File: src/rtl/legv8_ctrl_pipe.sv
// LEGv8 main control decoder behind a valid/ready handshake, carried through LAT register stages.
// Latency: LAT edges from acceptance to out_valid. Backpressure: all stages freeze while out_valid && !out_ready.
// Optional: define CTRL_ILLEGAL_TRAP_EN to add a TRAP state entered on acceptance of an illegal opcode.
module legv8_ctrl_pipe #(
  parameter int LAT   = 1,
  parameter int CNT_W = 8
) (
  input  logic             clk,
  input  logic             rst,
  input  logic             in_valid,
  output logic             in_ready,
  input  logic [10:0]      inst31_21,
  input  logic             resume,
  output logic             out_valid,
  input  logic             out_ready,
  output logic             Reg2Loc,
  output logic             Branch,
  output logic             BranchZero,
  output logic             BranchNonZero,
  output logic             MemRead,
  output logic             MemtoReg,
  output logic             MemWrite,
  output logic             RegWrite,
  output logic [1:0]       ALUOp,
  output logic [1:0]       ALUSrc,
  output logic             illegal,
  output logic             halted,
  output logic [CNT_W-1:0] illegal_cnt,
  output logic             trap
);

  // Bundle layout: {Reg2Loc, Branch, BranchZero, BranchNonZero, MemRead, MemtoReg,
  //                 MemWrite, RegWrite, ALUOp[1:0], ALUSrc[1:0], illegal}
  localparam int BW = 13;
  localparam logic [BW-1:0] BUN_LDUR = 13'b0_0_0_0_1_1_0_1_00_01_0;
  localparam logic [BW-1:0] BUN_STUR = 13'b1_0_0_0_0_0_1_0_00_01_0;
  localparam logic [BW-1:0] BUN_RTYP = 13'b0_0_0_0_0_0_0_1_10_00_0;
  localparam logic [BW-1:0] BUN_ADDI = 13'b0_0_0_0_0_0_0_1_10_10_0;
  localparam logic [BW-1:0] BUN_CBZ  = 13'b1_0_1_0_0_0_0_0_01_00_0;
  localparam logic [BW-1:0] BUN_CBNZ = 13'b1_0_0_1_0_0_0_0_01_00_0;
  localparam logic [BW-1:0] BUN_B    = 13'b0_1_0_0_0_0_0_0_00_00_0;
  localparam logic [BW-1:0] BUN_ILL  = 13'b0_0_0_0_0_0_0_0_00_00_1;
  localparam logic [CNT_W-1:0] CNT_ONE = {{(CNT_W-1){1'b0}}, 1'b1};

  typedef enum logic [1:0] {S_RUN, S_HALTED, S_TRAP} state_t;

  state_t                  state_q, state_d;
  logic [BW-1:0]           dec_bun;
  logic                    dec_halt;
  logic                    advance;
  logic                    accept;
  logic [LAT-1:0]          vld_q;
  logic [LAT-1:0][BW-1:0]  bun_q;
  logic [CNT_W-1:0]        cnt_q, cnt_d;
  logic [BW-1:0]           out_bun;

  // Opcode decode, narrowest match wins: full opcode, then [10:1], [10:3], [10:5]
  always_comb begin
    dec_bun  = '0;
    dec_halt = 1'b0;
    if (inst31_21 == 11'b11010101000)            dec_bun = '0;
    else if (inst31_21 == 11'b11111000010)       dec_bun = BUN_LDUR;
    else if (inst31_21 == 11'b11111000000)       dec_bun = BUN_STUR;
    else if (inst31_21 == 11'b10001011000 ||
             inst31_21 == 11'b11001011000 ||
             inst31_21 == 11'b10001010000 ||
             inst31_21 == 11'b10101010000)       dec_bun = BUN_RTYP;
    else if (inst31_21 == 11'b11111111111)       dec_halt = 1'b1;
    else if (inst31_21[10:1] == 10'b1001000100)  dec_bun = BUN_ADDI;
    else if (inst31_21[10:3] == 8'b10110100)     dec_bun = BUN_CBZ;
    else if (inst31_21[10:3] == 8'b10110101)     dec_bun = BUN_CBNZ;
    else if (inst31_21[10:5] == 6'b000101)       dec_bun = BUN_B;
    else                                         dec_bun = BUN_ILL;
  end

  assign out_valid = vld_q[LAT-1];
  assign advance   = out_ready || !out_valid;
  assign accept    = in_valid && in_ready;

  // FSM state register
  always_ff @(posedge clk or posedge rst) begin
    if (rst) state_q <= S_RUN;
    else     state_q <= state_d;
  end

  // FSM next state: HALT (or illegal, when trapping) stops intake until resume
  always_comb begin
    state_d = state_q;
    case (state_q)
      S_RUN: begin
        if (accept && dec_halt) state_d = S_HALTED;
`ifdef CTRL_ILLEGAL_TRAP_EN
        else if (accept && dec_bun[0]) state_d = S_TRAP;
`endif
      end
      S_HALTED: if (resume) state_d = S_RUN;
      S_TRAP:   if (resume) state_d = S_RUN;
      default:  state_d = S_RUN;
    endcase
  end

  // FSM outputs: intake only in RUN and only when the pipe can shift
  always_comb begin
    in_ready = advance && (state_q == S_RUN);
    halted   = (state_q == S_HALTED);
`ifdef CTRL_ILLEGAL_TRAP_EN
    trap     = (state_q == S_TRAP);
`else
    trap     = 1'b0;
`endif
  end

  // Pipeline stages: shift together on advance, otherwise hold for a stable stall
  always_ff @(posedge clk or posedge rst) begin
    if (rst) begin
      vld_q <= '0;
      bun_q <= '0;
    end else if (advance) begin
      vld_q[0] <= accept;
      bun_q[0] <= dec_bun;
      for (int i = 1; i < LAT; i++) begin
        vld_q[i] <= vld_q[i-1];
        bun_q[i] <= bun_q[i-1];
      end
    end
  end

  // Illegal counter next value: saturates at all-ones
  always_comb begin
    cnt_d = cnt_q;
    if (accept && dec_bun[0] && (cnt_q != {CNT_W{1'b1}})) cnt_d = cnt_q + CNT_ONE;
  end

  // Illegal counter register, cleared only by reset
  always_ff @(posedge clk or posedge rst) begin
    if (rst) cnt_q <= '0;
    else     cnt_q <= cnt_d;
  end

  assign illegal_cnt = cnt_q;
  assign out_bun     = out_valid ? bun_q[LAT-1] : '0;
  assign {Reg2Loc, Branch, BranchZero, BranchNonZero, MemRead, MemtoReg,
          MemWrite, RegWrite, ALUOp, ALUSrc, illegal} = out_bun;

endmodule
File: config.mk
export PLATFORM = asap7
export DESIGN_NAME = legv8_ctrl_pipe
export DESIGN_NICKNAME = d
export VERILOG_FILES = /design/src/rtl/legv8_ctrl_pipe.sv
export SDC_FILE = /design/constraint.sdc
export NUM_CORES = 1
export LEC_CHECK = 0
export BUFFER_PORTS_ARGS = -buffer_cell BUFx4_ASAP7_75t_R
export CORE_MARGIN = 1
export CORE_UTILIZATION = 29
export CORNER = TC
export DETAILED_ROUTE_END_ITERATION = 7
export GPL_TIMING_DRIVEN = 0
export PLACE_DENSITY = 0.49
export SYNTH_ARGS = -nofsm -noshare
export SYNTH_HDL_FRONTEND = slang
export SYNTH_SLANG_ARGS = --single-unit
File: constraint.sdc
# times in ps, capacitances in fF
create_clock -name clk -period 381 [get_ports clk]
set_clock_uncertainty 10 [all_clocks]
set_input_delay 19.05 -clock clk [delete_from_list [all_inputs] [get_ports clk]]
set_output_delay 19.05 -clock clk [all_outputs]
set_load 3 [all_outputs]
==> results of run 1 <==
cells in the final DEF (no fill, tap or decap), types with 2 or more instances in the layout:
master	instances
AND2x2	2
AND3x1	3
AND4x1	4
AND5x1	2
AO21x1	7
BUFx2	16
BUFx4	39
BUFx6f	2
DFFASRHQNx1	22
INVx1	23
NAND2x1	6
NOR2x1	18
OA21x2	2
OAI21x1	5
OAI22x1	2
OR3x1	7
OR4x1	10
TIEHIx1	22
XNOR2x1	4
XNOR2x2	2
tightest hold or removal path, stage by stage:
cell     delay, ps
BUFx2           13
BUFx4           24
BUFx2           19
OAI22x1          8
cell families (layout without fill, tap and decap cells):
| group | Yosys count | count (layout) | share of synthesized area |
|---|---|---|---|
| buffers and inverters | 29 | 80 | 0.08264 |
| XOR/XNOR | 6 | 6 | 0.05307 |
| other | 2 | 23 | 0.004549 |
| AND/OR/NAND/NOR | 60 | 60 | 0.3055 |
| flip-flops | 22 | 22 | 0.4337 |
| AO/OA/AOI/OAI | 20 | 20 | 0.1205 |
worst min path at each step:
| stage | start | to | slack (ps) | depth (start not counted) |
|---|---|---|---|---|
| 2_1_floorplan | inst31_21[3] | bun_q[10]$_DFFE_PP0P_ | 5 | 1 |
| 3_3_place_gp | inst31_21[3] | bun_q[10]$_DFFE_PP0P_ | 31 | 2 |
| 3_5_place_dp | inst31_21[3] | bun_q[10]$_DFFE_PP0P_ | 31 | 2 |
| 4_1_cts | in_valid | out_valid$_DFFE_PP0P_ | 0.6 | 3 |
| 5_1_grt | inst31_21[3] | bun_q[10]$_DFFE_PP0P_ | 3 | 4 |
| 6_report | inst31_21[3] | bun_q[10]$_DFFE_PP0P_ | 5 | 4 |
power groups by stage:
stage	Combinational, mW	Sequential, mW	Clock [mW]
finish	0.0839	0.0755	0.0284
global route	0.0879	0.0764	0.0308
floorplan	0.0536	0.0760	0
CTS	0.0847	0.0757	0.0292
global placement	0.0823	0.0773	0
detailed placement	0.0831	0.0775	0
registers in the layout, indices dropped and copies added, names as in the netlist:
signal,cells
bun_q,12
illegal_cnt,8
out_valid,1
state_q,1
final cells by class:
cell class / count / share of cell area
inverter: 23 / 0.03768
tie: 23 / 0.03768
multi-input combinational: 86 / 0.3452
timing repair buffer: 48 / 0.1737
tap: 58 / 0.06335
buffer: 6 / 0.02185
clock buffer: 3 / 0.008192
sequential: 22 / 0.3124
per-layer routing:
metal	part of all wire	vias up	routed length [um]	global-route usage
M7	0	-	0	0
M6	0	0	0	0
M5	0.049	0	21	0.02113
M4	0.10	27	44	0.02311
M3	0.51	96	217	0.1127
M2	0.34	780	145	0.1058
M1	-	580	-	-
timing repair:
item | in CTS | in global routing
endpoints found under the setup margin | 0 | 0
hold buffers | 8 | 1
hold endpoints to repair | 8 | 1
resized for setup | 0 | 0
==> run summary, run 1 <==
RUN STATUS
-------------------------------------------------------------------------------------
Run status                                                               finished, final reports clean

FLOORPLANNING
-------------------------------------------------------------------------------------
Row Count                                                                          29
Die area                                                                   102.9 um^2
Starting density of the core                                                   0.3032
Boundary Pins                                                                      41
Die Width                                                                    10.14 um
DIE HEIGHT                                                                   10.14 um
Area of the placeable core                                                 63.42 um^2

CLOCKING
-------------------------------------------------------------------------------------
TritonCTS clock tree                                                             done
Clock-pin slew of the registers on the worst-case setup and hold paths          37 ps
# H-tree levels                                                                     1
CTS Root Cell                                                                   BUFx2
Clock buffer count from CTS                                                         3
Number of buffers on the longest clock path                                         2
Post-CTS setup-driven buffer insertion count                                        0
Clock insertion delay at the later pin of the skew report                       48 ps
Sinks on the clock net                                                             22

CRITICAL PATH
-------------------------------------------------------------------------------------
Capture instance of the worst register-to-register path                  illegal_cnt[5]$_DFFE_PP0P_
Highest net fanout along the worst path                                             5
Crit path launch                                                         illegal_cnt[1]$_DFFE_PP0P_
Internal reg-to-reg setup slack                                                 41 ps
Biggest cell delay along the critical path                                      79 ps
Total number of cells along the worst setup path                                    7
Total buffers and inverters traversed by the critical path                          0
Launch instance of the worst register-to-register path                   illegal_cnt[1]$_DFFE_PP0P_
Dominant delay contributor by cell family on the critical path           simple AND/OR/NAND/NOR gates
Cell with the largest stage delay on the worst path                       DFFASRHQNx1
Arrival time reported for the critical path endpoint                           360 ps
CP endpoint kind                                                                 flop
Cell repeated most along the worst path                                         OR4x1
Cell count of the worst reg-to-reg path                                             7
Chain of cells forming the critical path                                 OR4x1 > OR4x1 > OA21x2 > OA221x2 > NAND2x2 > OR3x2 > XNOR2x1
Worst Setup Path Type                                                      reg -> reg
Launching element type of the critical path                                      flop
Worst path required time                                                       401 ps
Capture point of the critical path                                       illegal_cnt[5]$_DFFE_PP0P_

TIMING
-------------------------------------------------------------------------------------
Fin Hold WS                                                                  4.501 ps
Final number of hold-violating endpoints                                            0
Fmax                                                                         2945 MHz
Slew HR                                                                        0.4087
Post-route clock period utilization                                            0.8911
Accumulated negative setup slack                                                 0 ps
Worst Slack Setup Final                                                      41.49 ps
Number of max-slew violations in the final report                                   0
Final setup fails                                                                   0
Clock period minus worst slack                                               339.5 ps
Worst slew pin tran                                                          189.2 ps
RSZ-0062 raised after global routing                                               no

GLOBAL ROUTING
-------------------------------------------------------------------------------------
Grt ovf                                                                             0
Global-route wire length before repair                                         698 um
Total global-route track usage                                                0.05404
Vias in the first global route                                                   1532
Largest net degree at the start of global routing                                  23

POWER AND IR DROP
-------------------------------------------------------------------------------------
Leak Pwr                                                                     20.53 nW
Total design power                                                          0.1877 mW
Total internal power                                                        0.1155 mW
Largest voltage drop on the vdd net                                          1.421 mV
Proportion of total power due to net switching                                 0.3849
Share of power burned in the clock network                                      0.151
Share of total power in sequential cells                                        0.402
Proportion of power drawn by combinational gates                                0.447
Psw                                                                        0.07227 mW
PD cells                                                                 7033 mW/mm^2

PLACE
-------------------------------------------------------------------------------------
Placement Setup Slack                                                        42.60 ps
Post-placement cell area                                                   25.82 um^2
DP HPWL                                                                        349 um
Placer congestion estimate                                                     0.5057
# port buffers                                                                     39
Total instance count after detailed placement                                     257

FINAL LAYOUT
-------------------------------------------------------------------------------------
Area taken by flip-flops and latches                                       8.340 um^2
Layout Cells excl Fill                                                            269
Share of layout cells above drive strength 1                                   0.3365
Number of nets in the final layout                                                229
Multi-input gate area in the final layout                                  9.215 um^2
# fillers                                                                         343
Fraction of the core area covered by cells at the end of the flow              0.4209
Finished Cell Area                                                         26.70 um^2
Ant diodes                                                                          0
Growth of design area from synthesis to finish                                 38.82%

WORST HOLD PATH
-------------------------------------------------------------------------------------
Worst Hold Class                                                            in -> reg

DRT
-------------------------------------------------------------------------------------
DRC violation count after routing                                                   0
Detailed Route Iter0 Violations                                                    37
Post-DR wirelength/cell                                                      1.595 um
Ratio of routed vias to standard cells                                          5.513
Antenna Nets Post-Route                                                             0
Overall routed net length                                                      429 um
Number of vias in the routed layout                                              1483
1st-pass router iterations                                                          3

SYNTHESIS
-------------------------------------------------------------------------------------
Post-synth ARST share                                                           1.000
Top cells by count, synth                                                23 x INVx1, 22 x DFFASRHQNx1, 18 x NOR2x1, 10 x OR4x1
Main synth FF type                                                        DFFASRHQNx1
Post-synthesis average cell area                                          0.1384 um^2
Sequential-to-total area share from yosys stat                                 0.4337
Top-area cell type share of the netlist area                                   0.4337
Library cell with the highest instance count after synthesis                    INVx1
Syn Std Cell Area                                                          19.23 um^2
Post-Synthesis Cells                                                              139
Netlist cell types                                                                 32
Yosys top cell by area                                                    DFFASRHQNx1
Yosys Warn Count                                                                    1
Number of flip-flops and latches in the synthesized netlist                        22
Cell types occupying the most area after synthesis                       DFFASRHQNx1 43%, NOR2x1 8.2%, OR4x1 5.3%

RUN
-------------------------------------------------------------------------------------
Max_cap viols                                                                       0

No activity file was read; power rests on OpenSTA's default activity.
==> inputs of run 2 (changes only) <==
PLACE_DENSITY = 0.5   (was 0.49)
clock period = 280 ps   (was 381 ps; I/O delays follow)
==> run 2 against run 1 <==
The flow now finishes with violations (negative setup slack). Global-route usage is essentially flat. Cell area grew 5.1%. Total power grew 49%. Clock-buffer cell count is the same. Sequential cell count is the same. Non-clock buffer count grew 12. Die area is the same. Wire length shrank 1.9%. Critical path depth is the same. Highest routed layer unchanged.
==> run summary, run 2 (synthesis gave the netlist of run 1 again) <==
DRT
-------------------------------------------------------------------------------------
Routed wl M3                                                                   218 um   was 217 um
Ratio of routed vias to standard cells                                          5.387   was 5.513
Post-DR wirelength/cell                                                      1.493 um   was 1.595 um
Number of vias in the routed layout                                              1519   was 1483
Detailed Route Iter0 Violations                                                    15   was 37
M4 WL                                                                           38 um   was 44 um
DRC violation count after routing                                                   0   unchanged
1st-pass router iterations                                                          2   was 3
WL M2                                                                          143 um   was 145 um
Overall routed net length                                                      421 um   was 429 um
Antenna Nets Post-Route                                                             0   unchanged

FINAL LAYOUT
-------------------------------------------------------------------------------------
Highest-count cells in the layout ignoring fill and taps                 39 x BUFx4, 23 x INVx1, 22 x DFFASRHQNx1, 22 x TIEHIx1, 19 x BUFx2   was 39 x BUFx4, 23 x INVx1, 22 x DFFASRHQNx1, 22 x TIEHIx1, 18 x NOR2x1
# fillers                                                                         339   was 343
Commonest non-fill, non-tap cell in the layout                                  BUFx4   unchanged
Ant diodes                                                                          0   unchanged
Layout Cells excl Fill                                                            282   was 269
Number of nets in the final layout                                                241   was 229
Fraction of the core area covered by cells at the end of the flow              0.4423   was 0.4209
Growth of design area from synthesis to finish                                 45.87%   was 38.82%
Share of layout cells above drive strength 1                                   0.3795   was 0.3365
Finished Cell Area                                                         28.05 um^2   was 26.70 um^2
Flip-flop count of the largest register, all copies and words added                12   unchanged
Biggest register                                                                bun_q   unchanged

CLOCKING
-------------------------------------------------------------------------------------
Number of buffers on the longest clock path                                         2   unchanged
Sinks on the clock net                                                             22   unchanged
# H-tree levels                                                                     1   unchanged
Clock-pin slew of the registers on the worst-case setup and hold paths          42 ps   was 37 ps
TritonCTS clock tree                                                             done   unchanged
CTS Root Cell                                                                   BUFx2   unchanged
Clock insertion delay at the later pin of the skew report                       50 ps   was 48 ps
Clock buffer count from CTS                                                         3   unchanged

POWER AND IR DROP
-------------------------------------------------------------------------------------
Proportion of power drawn by combinational gates                                0.485   was 0.447
Proportion of total power due to net switching                                 0.3834   was 0.3849
Share of power burned in the clock network                                      0.156   was 0.151
Share of total power in sequential cells                                        0.359   was 0.402
Total internal power                                                        0.1725 mW   was 0.1155 mW
PD cells                                                                 9974 mW/mm^2   was 7033 mW/mm^2
Psw                                                                         0.1073 mW   was 0.07227 mW
Leak Pwr                                                                     22.49 nW   was 20.53 nW
Total design power                                                          0.2798 mW   was 0.1877 mW
Largest voltage drop on the vdd net                                          2.038 mV   was 1.421 mV

TIMING
-------------------------------------------------------------------------------------
Post-route clock period utilization                                             1.121   was 0.8911
Final number of hold-violating endpoints                                            0   unchanged
Accumulated negative setup slack                                            -198.1 ps   was 0 ps
Fmax                                                                         3187 MHz   was 2945 MHz
Worst slew pin tran                                                          189.6 ps   was 189.2 ps
Clock period minus worst slack                                               313.8 ps   was 339.5 ps
RSZ-0062 raised after global routing                                              yes   was no
Number of max-slew violations in the final report                                   0   unchanged
Fin Hold WS                                                                  3.591 ps   was 4.501 ps
Worst Slack Setup Final                                                     -33.77 ps   was 41.49 ps
Final setup fails                                                                   7   was 0
Slew HR                                                                        0.4075   was 0.4087

WORST HOLD PATH
-------------------------------------------------------------------------------------
Worst Hold Class                                                          in -> async   was in -> reg

PLACE
-------------------------------------------------------------------------------------
Post-placement cell area                                                   25.82 um^2   unchanged
DP HPWL                                                                      326.5 um   was 349 um
Placer congestion estimate                                                     0.5032   was 0.5057
Placement Setup Slack                                                       -50.05 ps   was 42.60 ps
Total instance count after detailed placement                                     257   unchanged
# port buffers                                                                     39   unchanged

GLOBAL ROUTING
-------------------------------------------------------------------------------------
Grt ovf                                                                             0   unchanged
Largest net degree at the start of global routing                                  23   unchanged
Vias in the first global route                                                   1555   was 1532
Global-route wire length before repair                                         701 um   was 698 um
Total global-route track usage                                                0.05397   was 0.05404

CRITICAL PATH
-------------------------------------------------------------------------------------
Capture point of the critical path                                       illegal_cnt[5]$_DFFE_PP0P_   unchanged
Arrival time reported for the critical path endpoint                           336 ps   was 360 ps
Launching element type of the critical path                                      flop   unchanged
Capture instance of the worst register-to-register path                  illegal_cnt[5]$_DFFE_PP0P_   unchanged
Worst Setup Path Type                                                      reg -> reg   unchanged
Worst path required time                                                       303 ps   was 401 ps
CP endpoint kind                                                                 flop   unchanged
Highest net fanout along the worst path                                             5   unchanged
Internal reg-to-reg setup slack                                                -34 ps   was 41 ps
Launch instance of the worst register-to-register path                   illegal_cnt[2]$_DFFE_PP0P_   was illegal_cnt[1]$_DFFE_PP0P_
Crit path launch                                                         illegal_cnt[2]$_DFFE_PP0P_   was illegal_cnt[1]$_DFFE_PP0P_
Cell count of the worst reg-to-reg path                                             7   unchanged

FLOORPLANNING
-------------------------------------------------------------------------------------
Die Width                                                                    10.14 um   unchanged
Area of the placeable core                                                 63.42 um^2   unchanged
Starting density of the core                                                   0.3032   unchanged
DIE HEIGHT                                                                   10.14 um   unchanged
Boundary Pins                                                                      41   unchanged
Row Count                                                                          29   unchanged
Die area                                                                   102.9 um^2   unchanged

RUN STATUS
-------------------------------------------------------------------------------------
Failing checks                                                           negative setup slack
Run status                                                               complete, but fails checks   was finished, final reports clean

RUN
-------------------------------------------------------------------------------------
Max_cap viols                                                                       0   unchanged

==> run 2: worst min path at each step <==
stage,cells after the start,to,from,slack [ps]
3_5_place_dp,2,bun_q[10]$_DFFE_PP0P_,inst31_21[3],28
2_1_floorplan,1,bun_q[10]$_DFFE_PP0P_,inst31_21[3],-0.3
4_1_cts,2,illegal_cnt[6]$_DFFE_PP0P_,rst,5
3_3_place_gp,2,bun_q[10]$_DFFE_PP0P_,inst31_21[3],27
6_report,2,illegal_cnt[6]$_DFFE_PP0P_,rst,4
5_1_grt,4,bun_q[11]$_DFFE_PP0P_,inst31_21[8],5
==> run 2: repair_timing <==
action	in CTS	in global routing
hold buffers	14	0
setup endpoints to repair	8	9
endpoints found under the hold margin	9	0
pin swaps	3	9
resized for setup	7	0
setup buffers	6	2
==> run 2: critical path, stage by stage (launching register included) <==
cell         delay [ps]
DFFASRHQNx1          71
OR4x1                45
OR4x1                44
OA21x2               27
OA221x2              30
NAND2x2              20
OR3x2                26
XNOR2x1              22
==> run 2: layer usage <==
| layer | part of all wire | track usage |
|---|---|---|
| M6 | 0 | 0 |
| M4 | 0.090 | 0.02393 |
| M2 | 0.34 | 0.1007 |
| M5 | 0.048 | 0.02240 |
| M3 | 0.52 | 0.1152 |
| M7 | 0 | 0 |
==> run 2: power by group through the flow <==
stage	registers, mW	clock network (mW)	logic [mW]
after floorplan	0.103	0	0.0730
after global placement	0.105	0	0.112
after detailed placement	0.106	0	0.112
after CTS	0.101	0.0450	0.134
after global routing	0.102	0.0473	0.142
final	0.100	0.0437	0.136
==> run 2: final cells by class <==
class,instances,area [um^2],area share
Sequential cell,22,8.340,0.2973
Buffer,5,0.6415,0.02287
Timing Repair Buffer,61,5.701,0.2032
Multi-Input combinational cell,86,9.375,0.3342
Clock inverter,1,0.07290,0.002599
Clock buffer,3,0.2187,0.007796
Tie cell,23,1.006,0.03586
Inverter,23,1.006,0.03586
Tap cell,58,1.691,0.06029
==> inputs of run 3 (changes only) <==
SETUP_SLACK_MARGIN = 15.0   (was not set)
==> run 3 against run 2 <==
Sequential share of layout area decreased by 0.78 points. Register-to-register slack about the same. The flow still finishes with violations (negative setup slack). Via count increased by 2.7%. Die area unchanged. Sequential power about the same. Maximum frequency about the same. Utilization increased by 1.2 points. Combinational power increased by 5%. Critical path type unchanged. Highest routed layer unchanged. First-iteration DRC count increased by 13%. Critical endpoint unchanged. Clock power about the same. Non-clock buffer count increased by 5.
==> run summary, run 3 (synthesis gave the netlist of run 1 again) <==
TIMING
-------------------------------------------------------------------------------------
Slew HR                                                                        0.4001   was 0.4075
Accumulated negative setup slack                                            -196.8 ps   was -198.1 ps
Worst Slack Setup Final                                                     -33.86 ps   was -33.77 ps
Final number of hold-violating endpoints                                            0   unchanged
Fmax                                                                         3186 MHz   was 3187 MHz
Post-route clock period utilization                                             1.121   about the same
Clock period minus worst slack                                               313.9 ps   was 313.8 ps
Worst slew pin tran                                                          192.0 ps   was 189.6 ps
Final setup fails                                                                   7   unchanged
Number of max-slew violations in the final report                                   0   unchanged
RSZ-0062 raised after global routing                                              yes   unchanged

POWER AND IR DROP
-------------------------------------------------------------------------------------
Largest voltage drop on the vdd net                                          2.108 mV   was 2.038 mV
PD cells                                                                 9954 mW/mm^2   was 9974 mW/mm^2
Leak Pwr                                                                     23.66 nW   was 22.49 nW

PLACE
-------------------------------------------------------------------------------------
DP HPWL                                                                      326.5 um   unchanged
Total instance count after detailed placement                                     257   unchanged
Placer congestion estimate                                                     0.5032   unchanged
# port buffers                                                                     39   unchanged

CLOCKING
-------------------------------------------------------------------------------------
Clock-pin slew of the registers on the worst-case setup and hold paths          41 ps   was 42 ps
TritonCTS clock tree                                                             done   unchanged
Clock buffer count from CTS                                                         3   unchanged
# H-tree levels                                                                     1   unchanged
Sinks on the clock net                                                             22   unchanged
CTS Root Cell                                                                   BUFx2   unchanged
Number of buffers on the longest clock path                                         2   unchanged
Clock insertion delay at the later pin of the skew report                       50 ps   about the same

FINAL LAYOUT
-------------------------------------------------------------------------------------
Highest-count cells in the layout ignoring fill and taps                 38 x BUFx4, 23 x INVx1, 22 x DFFASRHQNx1, 22 x TIEHIx1   was 39 x BUFx4, 23 x INVx1, 22 x DFFASRHQNx1, 22 x TIEHIx1, 19 x BUFx2
Flip-flop count of the largest register, all copies and words added                12   unchanged
Number of nets in the final layout                                                246   was 241
Share of layout cells above drive strength 1                                   0.3930   was 0.3795
Growth of design area from synthesis to finish                                 49.81%   was 45.87%
Ant diodes                                                                          0   unchanged
Biggest register                                                                bun_q   unchanged
Layout Cells excl Fill                                                            287   was 282
Commonest non-fill, non-tap cell in the layout                                  BUFx4   unchanged

DRT
-------------------------------------------------------------------------------------
Routed wl M3                                                                   232 um   was 218 um
DRC violation count after routing                                                   0   unchanged
WL M2                                                                          153 um   was 143 um
1st-pass router iterations                                                          2   unchanged
Antenna Nets Post-Route                                                             0   unchanged
Detailed Route Iter0 Violations                                                    17   was 15
Post-DR wirelength/cell                                                      1.544 um   was 1.493 um
Overall routed net length                                                      443 um   was 421 um
Ratio of routed vias to standard cells                                          5.436   was 5.387
M4 WL                                                                           36 um   was 38 um
Number of vias in the routed layout                                              1560   was 1519

CRITICAL PATH
-------------------------------------------------------------------------------------
Worst path required time                                                       302 ps   was 303 ps
Worst Setup Path Type                                                      reg -> reg   unchanged
Cell count of the worst reg-to-reg path                                             7   unchanged
Launching element type of the critical path                                      flop   unchanged
Highest net fanout along the worst path                                             5   unchanged
CP endpoint kind                                                                 flop   unchanged
Arrival time reported for the critical path endpoint                           336 ps   about the same

FLOORPLANNING
-------------------------------------------------------------------------------------
Die Width                                                                    10.14 um   unchanged
Boundary Pins                                                                      41   unchanged
Starting density of the core                                                   0.3032   unchanged
Die area                                                                   102.9 um^2   unchanged
DIE HEIGHT                                                                   10.14 um   unchanged
Area of the placeable core                                                 63.42 um^2   unchanged
Row Count                                                                          29   unchanged

RUN STATUS
-------------------------------------------------------------------------------------
Run status                                                               complete, but fails checks   unchanged
Failing checks                                                           negative setup slack   unchanged

GLOBAL ROUTING
-------------------------------------------------------------------------------------
M3 Track Usage GR                                                              0.1214   was 0.1152
Vias in the first global route                                                   1569   was 1555
Global-route wire length before repair                                         716 um   was 701 um
M2 Track Usage GR                                                              0.1036   was 0.1007
Grt ovf                                                                             0   unchanged
GR M4 Demand/Resource                                                         0.02190   was 0.02393
GRT Max-Usage Layer                                                                M3   unchanged
Largest net degree at the start of global routing                                  23   unchanged
Total global-route track usage                                                0.05561   was 0.05397

WORST HOLD PATH
-------------------------------------------------------------------------------------
Worst Hold Class                                                            in -> reg   was in -> async
Instance count along the most critical hold path                                    4

RUN
-------------------------------------------------------------------------------------
Max_cap viols                                                                       0   unchanged

run 3: cell type report:
class / instances / area (um^2)
Buffer: 6 / 0.8456
Clock buffer: 3 / 0.2187
Clock inverter: 1 / 0.07290
Fill cell: 341 / 34.61
Inverter: 23 / 1.006
Multi-Input combinational cell: 86 / 9.433
Sequential cell: 22 / 8.340
Tap cell: 58 / 1.691
Tie cell: 23 / 1.006
Timing Repair Buffer: 65 / 6.197
run 3: what timing repair did:
item	4_1_cts	5_1_grt
setup endpoints to repair	8	15
pin swaps	3	9
endpoints found under the hold margin	9	0
cloned	0	1
resized for setup	14	4
hold buffers	13	0
setup buffers	9	4
run 3: worst paths after layout:
| check | start | endpoint | slack (ps) |
|---|---|---|---|
| worst min register to register | bun_q[6]$_DFFE_PP0P_ | bun_q[6]$_DFFE_PP0P_ | 45 |
| max in group asynchronous | rst | bun_q[6]$_DFFE_PP0P_ | 224 |
| worst max-delay path | illegal_cnt[2]$_DFFE_PP0P_ | illegal_cnt[5]$_DFFE_PP0P_ | -34 |
| min in group asynchronous | rst | illegal_cnt[6]$_DFFE_PP0P_ | 4 |
| worst min-delay path | inst31_21[3] | bun_q[10]$_DFFE_PP0P_ | 2 |
| worst max register to register | illegal_cnt[2]$_DFFE_PP0P_ | illegal_cnt[5]$_DFFE_PP0P_ | -34 |
run 3: metrics by stage:
stage | instance area [um^2] | utilization | worst slack, ps | total power, mW | hold WS, ps
6_report | 28.81 | 0.4543 | -33.86 | 0.2868 | 2.224
5_1_grt | 28.81 | 0.4543 | -42.58 | 0.2984 | 0.5068
4_1_cts | 28.43 | 0.4483 | -35.52 | 0.2823 | 0.5878
3_5_place_dp | 25.82 | 0.4071 | -50.05 | 0.2180 | 27.50
3_3_place_gp | 25.82 | 0.4071 | -49.94 | 0.2171 | 27.00
2_1_floorplan | 20.15 | - | -38.59 | 0.1763 | -0.3065
run 3: critical path, cell delays in order, from the launching register on:
cell         delay, ps
DFFASRHQNx1         71
OR4x1               45
OR4x1               44
OA21x2              27
OA221x2             30
NAND2x2             20
OR3x2               26
XNOR2x1             22
run 3: per-layer routing:
metal | part of all wire | vias up
M1 | - | 616
M2 | 0.35 | 839
M3 | 0.52 | 78
M4 | 0.081 | 27
M5 | 0.047 | 0
M6 | 0 | 0
M7 | 0 | -
run 3: power by group:
part	total (mW)	internal [mW]	switching, mW
registers	0.100	0.0887	0.0114
clock network	0.0436	0.0127	0.0309
logic	0.143	0.0767	0.0663
